### src/rtl/bsc_scan_sequencer.sv
// Boundary-scan chain sequencer: runs one capture / shift / update pass over an
// external chain and returns the word shifted out of it.
module bsc_scan_sequencer #(
    parameter int CHAIN_LENGTH = 8
) (
    input  logic                    tck,
    input  logic                    reset,
    input  logic                    start,
    input  logic                    capture_en,
    input  logic                    update_en,
    input  logic                    test_mode,
    input  logic                    abort,
    input  logic [CHAIN_LENGTH-1:0] pattern_in,
    input  logic                    bsc_tdo,
    output logic                    bsc_tdi,
    output logic [3:0]              bsc_control,
    output logic                    busy,
    output logic                    done,
    output logic [CHAIN_LENGTH-1:0] result_out
);

    localparam int CW = $clog2(CHAIN_LENGTH + 1);
    localparam logic [CW-1:0] LAST = CW'(CHAIN_LENGTH - 1);

    typedef enum logic [2:0] {
        IDLE    = 3'd0,
        CAPTURE = 3'd1,
        SHIFT   = 3'd2,
        UPDATE  = 3'd3,
        DONE    = 3'd4
    } state_t;

    state_t                  state_q, state_d;
    logic [CW-1:0]           cnt_q, cnt_d;
    logic [CHAIN_LENGTH-1:0] pat_q, pat_d;
    logic [CHAIN_LENGTH-1:0] res_q, res_d;
    logic [CHAIN_LENGTH-1:0] result_q, result_d;
    logic                    upd_q, upd_d;
    logic                    tm_q, tm_d;

    always_comb begin
        state_d  = state_q;
        cnt_d    = cnt_q;
        pat_d    = pat_q;
        res_d    = res_q;
        result_d = result_q;
        upd_d    = upd_q;
        tm_d     = tm_q;
        case (state_q)
            IDLE: begin
                if (start) begin
                    pat_d   = pattern_in;
                    upd_d   = update_en;
                    tm_d    = test_mode;
                    cnt_d   = '0;
                    state_d = capture_en ? CAPTURE : SHIFT;
                end
            end
            CAPTURE: state_d = SHIFT;
            SHIFT: begin
                // First sampled bit walks down to bit 0 after CHAIN_LENGTH shifts.
                pat_d = pat_q >> 1;
                res_d = {bsc_tdo, res_q[CHAIN_LENGTH-1:1]};
                cnt_d = cnt_q + 1'b1;
                if (cnt_q == LAST) begin
                    cnt_d = '0;
                    if (upd_q) begin
                        state_d = UPDATE;
                    end else begin
                        state_d  = DONE;
                        result_d = res_d;
                    end
                end
            end
            UPDATE: begin
                state_d  = DONE;
                result_d = res_q;
            end
            DONE:    state_d = IDLE;
            default: state_d = IDLE;
        endcase
        if (abort && (state_q == CAPTURE || state_q == SHIFT || state_q == UPDATE)) begin
            state_d  = IDLE;
            cnt_d    = '0;
            result_d = result_q;
        end
    end

    always_ff @(posedge tck) begin
        if (reset) begin
            state_q  <= IDLE;
            cnt_q    <= '0;
            pat_q    <= '0;
            res_q    <= '0;
            result_q <= '0;
            upd_q    <= 1'b0;
            tm_q     <= 1'b0;
        end else begin
            state_q  <= state_d;
            cnt_q    <= cnt_d;
            pat_q    <= pat_d;
            res_q    <= res_d;
            result_q <= result_d;
            upd_q    <= upd_d;
            tm_q     <= tm_d;
        end
    end

    assign busy           = (state_q != IDLE);
    assign done           = (state_q == DONE);
    assign bsc_control[0] = (state_q == SHIFT);
    assign bsc_control[1] = (state_q == CAPTURE);
    assign bsc_control[2] = (state_q == UPDATE);
    assign bsc_control[3] = busy & tm_q;
    assign bsc_tdi        = (state_q == SHIFT) & pat_q[0];
    assign result_out     = result_q;

endmodule

### config.mk
export PLATFORM = ihp-sg13g2
export DESIGN_NAME = bsc_scan_sequencer
export DESIGN_NICKNAME = d
export VERILOG_FILES = /design/src/rtl/bsc_scan_sequencer.sv
export SDC_FILE = /design/constraint.sdc
export NUM_CORES = 1
export LEC_CHECK = 0
export ABC_AREA = 1
export BUFFER_PORTS_ARGS = -buffer_cell sg13g2_buf_2
export CAP_MARGIN = 20
export CORE_UTILIZATION = 62
export CTS_BUF_LIST = sg13g2_buf_2 sg13g2_buf_4 sg13g2_buf_8
export DETAILED_ROUTE_END_ITERATION = 8
export PLACE_DENSITY = 0.89
export SYNTH_ARGS = -nofsm -noshare
export SYNTH_HDL_FRONTEND = slang
export SYNTH_SLANG_ARGS = --single-unit
### constraint.sdc
create_clock -name tck -period 1.9 [get_ports tck]
set_clock_uncertainty 0.1 [all_clocks]
set_input_delay 0.095 -clock tck [delete_from_list [all_inputs] [get_ports tck]]
set_output_delay 0.095 -clock tck [all_outputs]
set_load 0.05 [all_outputs]
==> impl_results.md <==
- Worst-path fanout max: 8
- Worst path bufs/invs: 2
- DP HPWL: 3.86 mm
- Final Total Pwr: 1.96 mW
- Post-DR wirelength/cell: 17.1 um
- Max cap viols: 0
- CP Capture Type: output pin
- Critical Path AT: 1.11 ns
- Crit path launch type: flop
- Yosys Warn Count: 1
- Vias: 1559
- GRT Total Usage: 7.19%
- Cts bufs inserted: 9
- Sequential fraction of the synthesis area: 51.8%
- Number of antenna diodes: 0
- Max clock buf depth: 2
- Mux cell area share after synthesis: 0%
- FP Rows: 18
- Initial antenna violation count: 0
- Largest area contributor in the netlist: dfrbpq_1
- Worst-path clk slew: 0.04 ns
- WS Path Type: reg2out
- DRT iter0 DRCs: 66
- Latest clock arrival within the worst-skew pair: 0.22 ns
- Leakage: 75.3 nW
- Max Freq: 0.764 GHz
- TritonRoute pass-1 iters: 4
- Main synth FF type: dfrbpq_1
- Cell count along the critical path: 4
- Syn_area_per_cell: 14.7 sq um
- Measured slew at the worst slew-check pin: 0.224 ns
- Max-fanout violation count: 0
- CP top delay family: buffers and inverters
- Pin count of the biggest net entering global routing: 9
- Top cells by count, synth: a21oi_1, dfrbpq_1, inv_1, nand2_1, o21ai_1
- Maximum vdd drop: 0.00405 V
- Syn Inst Count: 213
- Hold Slack: 0.00532 ns
- Nets: 317
- Initial core utilization: 65.0%
- Die Ht: 106 um
- Period utilization: 68.9%
- Die Wd: 106 um
- Grt ovf: 0
- Slowest-stage cell, CP: dfrbpq_1
- Pwr dens: 495 nW/um^2
- Post-DRT Antenna Nets: 0
- Min-Delay Path Depth: 3
- Final wirelength: 5.24 mm
- RePlAce Congestion: 0.490
- Distinct cells, synth: 20
- # H-tree levels: 3
- Seq cells post-synth: 33
- XOR/XNOR Fraction of Synth Area: 0.465%
- Largest family of logic cells by synthesized area: simple AND/OR/NAND/NOR gates
- Post-route DRC: 0
- Fill cells: 207
- Fin. Hold Viols: 0
- Tapcells: 0
- Max-slew headroom: 91.1%
- Share of cells above drive strength 1: 19.3%
- Worst reg2reg path depth: 7
- Die Area: 11200 sq um
- Delay of the slowest critical-path stage: 0.24 ns
- CTS root buf: buf_4
- RSZ-0062 raised after global routing: no
- Final core utilization: 82.6%
- Final setup fails: 0
- Clk sink count: 33
- Yosys top cell area share: 51.8%
- I/O pins: 31
- Synthesis-to-layout area growth: 27.1%
- Mapped cell area: 3120 sq um
- Setup total negative slack: 0 ns
- Hold crit path type: in2reg
- Max Slew Vio Count: 0
- Crit-path cells: nand2_2 -> nor2_2 -> buf_1 -> buf_2
- CTS tree: built
- Buffers on Ports: 30
- Vias in the first global route: 1502
- Compound-gate portion of the synthesized area: 17.7%
- Count leader, synth: a21oi_1
- Status: finished, final reports clean
- Post-DR vias/cell: 5.09
- Crit path time final: 1.31 ns
- Largest cells by area after synthesis: dfrbpq_1, a21oi_1, nand2_1, inv_1, o21ai_1
- Core Area: 4800 sq um
- Simple-gate area share of the yosys netlist: 20.5%
- First-pass GRT wire length: 8.73 mm
- WP data required: 1.70 ns
cell families after synthesis:
group	count (synthesis)
flops	33
xor+xnor	1
other cells	1
buf+inv	42
compound gates	59
simple gates	77
worst min-delay path: cells and delay by family:
family / cells / cell delay [ns]
buffers and inverters: 1 / 0.06
AO/OA/AOI/OAI: 2 / 0.13
area by class of cell:
cell class,count,area [sq um],share of cell area [%]
clock buffers,9,131,3.29
clock inverters,7,38.1,0.961
inverters,36,210,5.31
multi-input cells,137,1210,30.4
flip-flops and latches,33,1620,40.8
tie cells,33,240,6.04
repair buffers,51,524,13.2
sequential cells by signal (all words and copies together), names as in the netlist:
| name | flops |
|---|---|
| state_q | 3 |
| pat_q | 8 |
| cnt_q | 4 |
| result_out | 8 |
| res_q | 8 |
| tm_q | 1 |
| upd_q | 1 |
per-layer routing:
metal / vias up / global-route usage (%) / routed length [um]
Metal5: - / 0 / 0
Metal4: 0 / 0 / 241
Metal3: 50 / 10.3 / 2060
Metal2: 657 / 19.7 / 2940
Metal1: 852 / - / -
worst paths after layout:
check / start / to / slack, ns
max reg2reg: state_q[1] / res_q[4] / 0.70
min reg2reg: cnt_q[2] / cnt_q[2] / 0.20
max: state_q[1] / bsc_control[0] / 0.59
min: pattern_in[1] / pat_q[1] / 0.005
power breakdown:
group	switching (mW)	total, mW	internal [mW]
Sequential	0.0470	1.15	1.11
Clock	0.167	0.351	0.184
Combinational	0.307	0.457	0.150
per-stage QoR:
stage | cell area (sq um) | setup slack, ns | instances
after CTS | 3970 | 0.592 | 306
after global placement | 3620 | 0.739 | 279
after detailed placement | 3620 | 0.734 | 279
final | 3970 | 0.591 | 306
after floorplan | 3350 | 0.784 | 245
after global routing | 3970 | 0.475 | 306
placed cells by master (no fill, tap or decap):
master and n:
xor2_1 1, inv_2 2, nor2b_2 3, nor2_1 18, a22oi_1 3, dlygate4sd3_1 11
inv_1 39, buf_4 9, o21ai_1 19, nor2b_1 8, a21oi_2 2, buf_2 30
a21oi_1 35, inv_4 2, dfrbpq_1 33, nand2_2 5, nand2_1 31, nor2_2 6
buf_1 10, tiehi 33, nor3_1 6
repair_timing:
| action | in CTS | in global routing |
|---|---|---|
| setup buffers | 0 | 0 |
| endpoints found under the hold margin | 11 | 0 |
| resized for setup | 0 | 0 |
| hold buffers | 11 | 0 |
No activity file was read; power rests on OpenSTA's default activity.
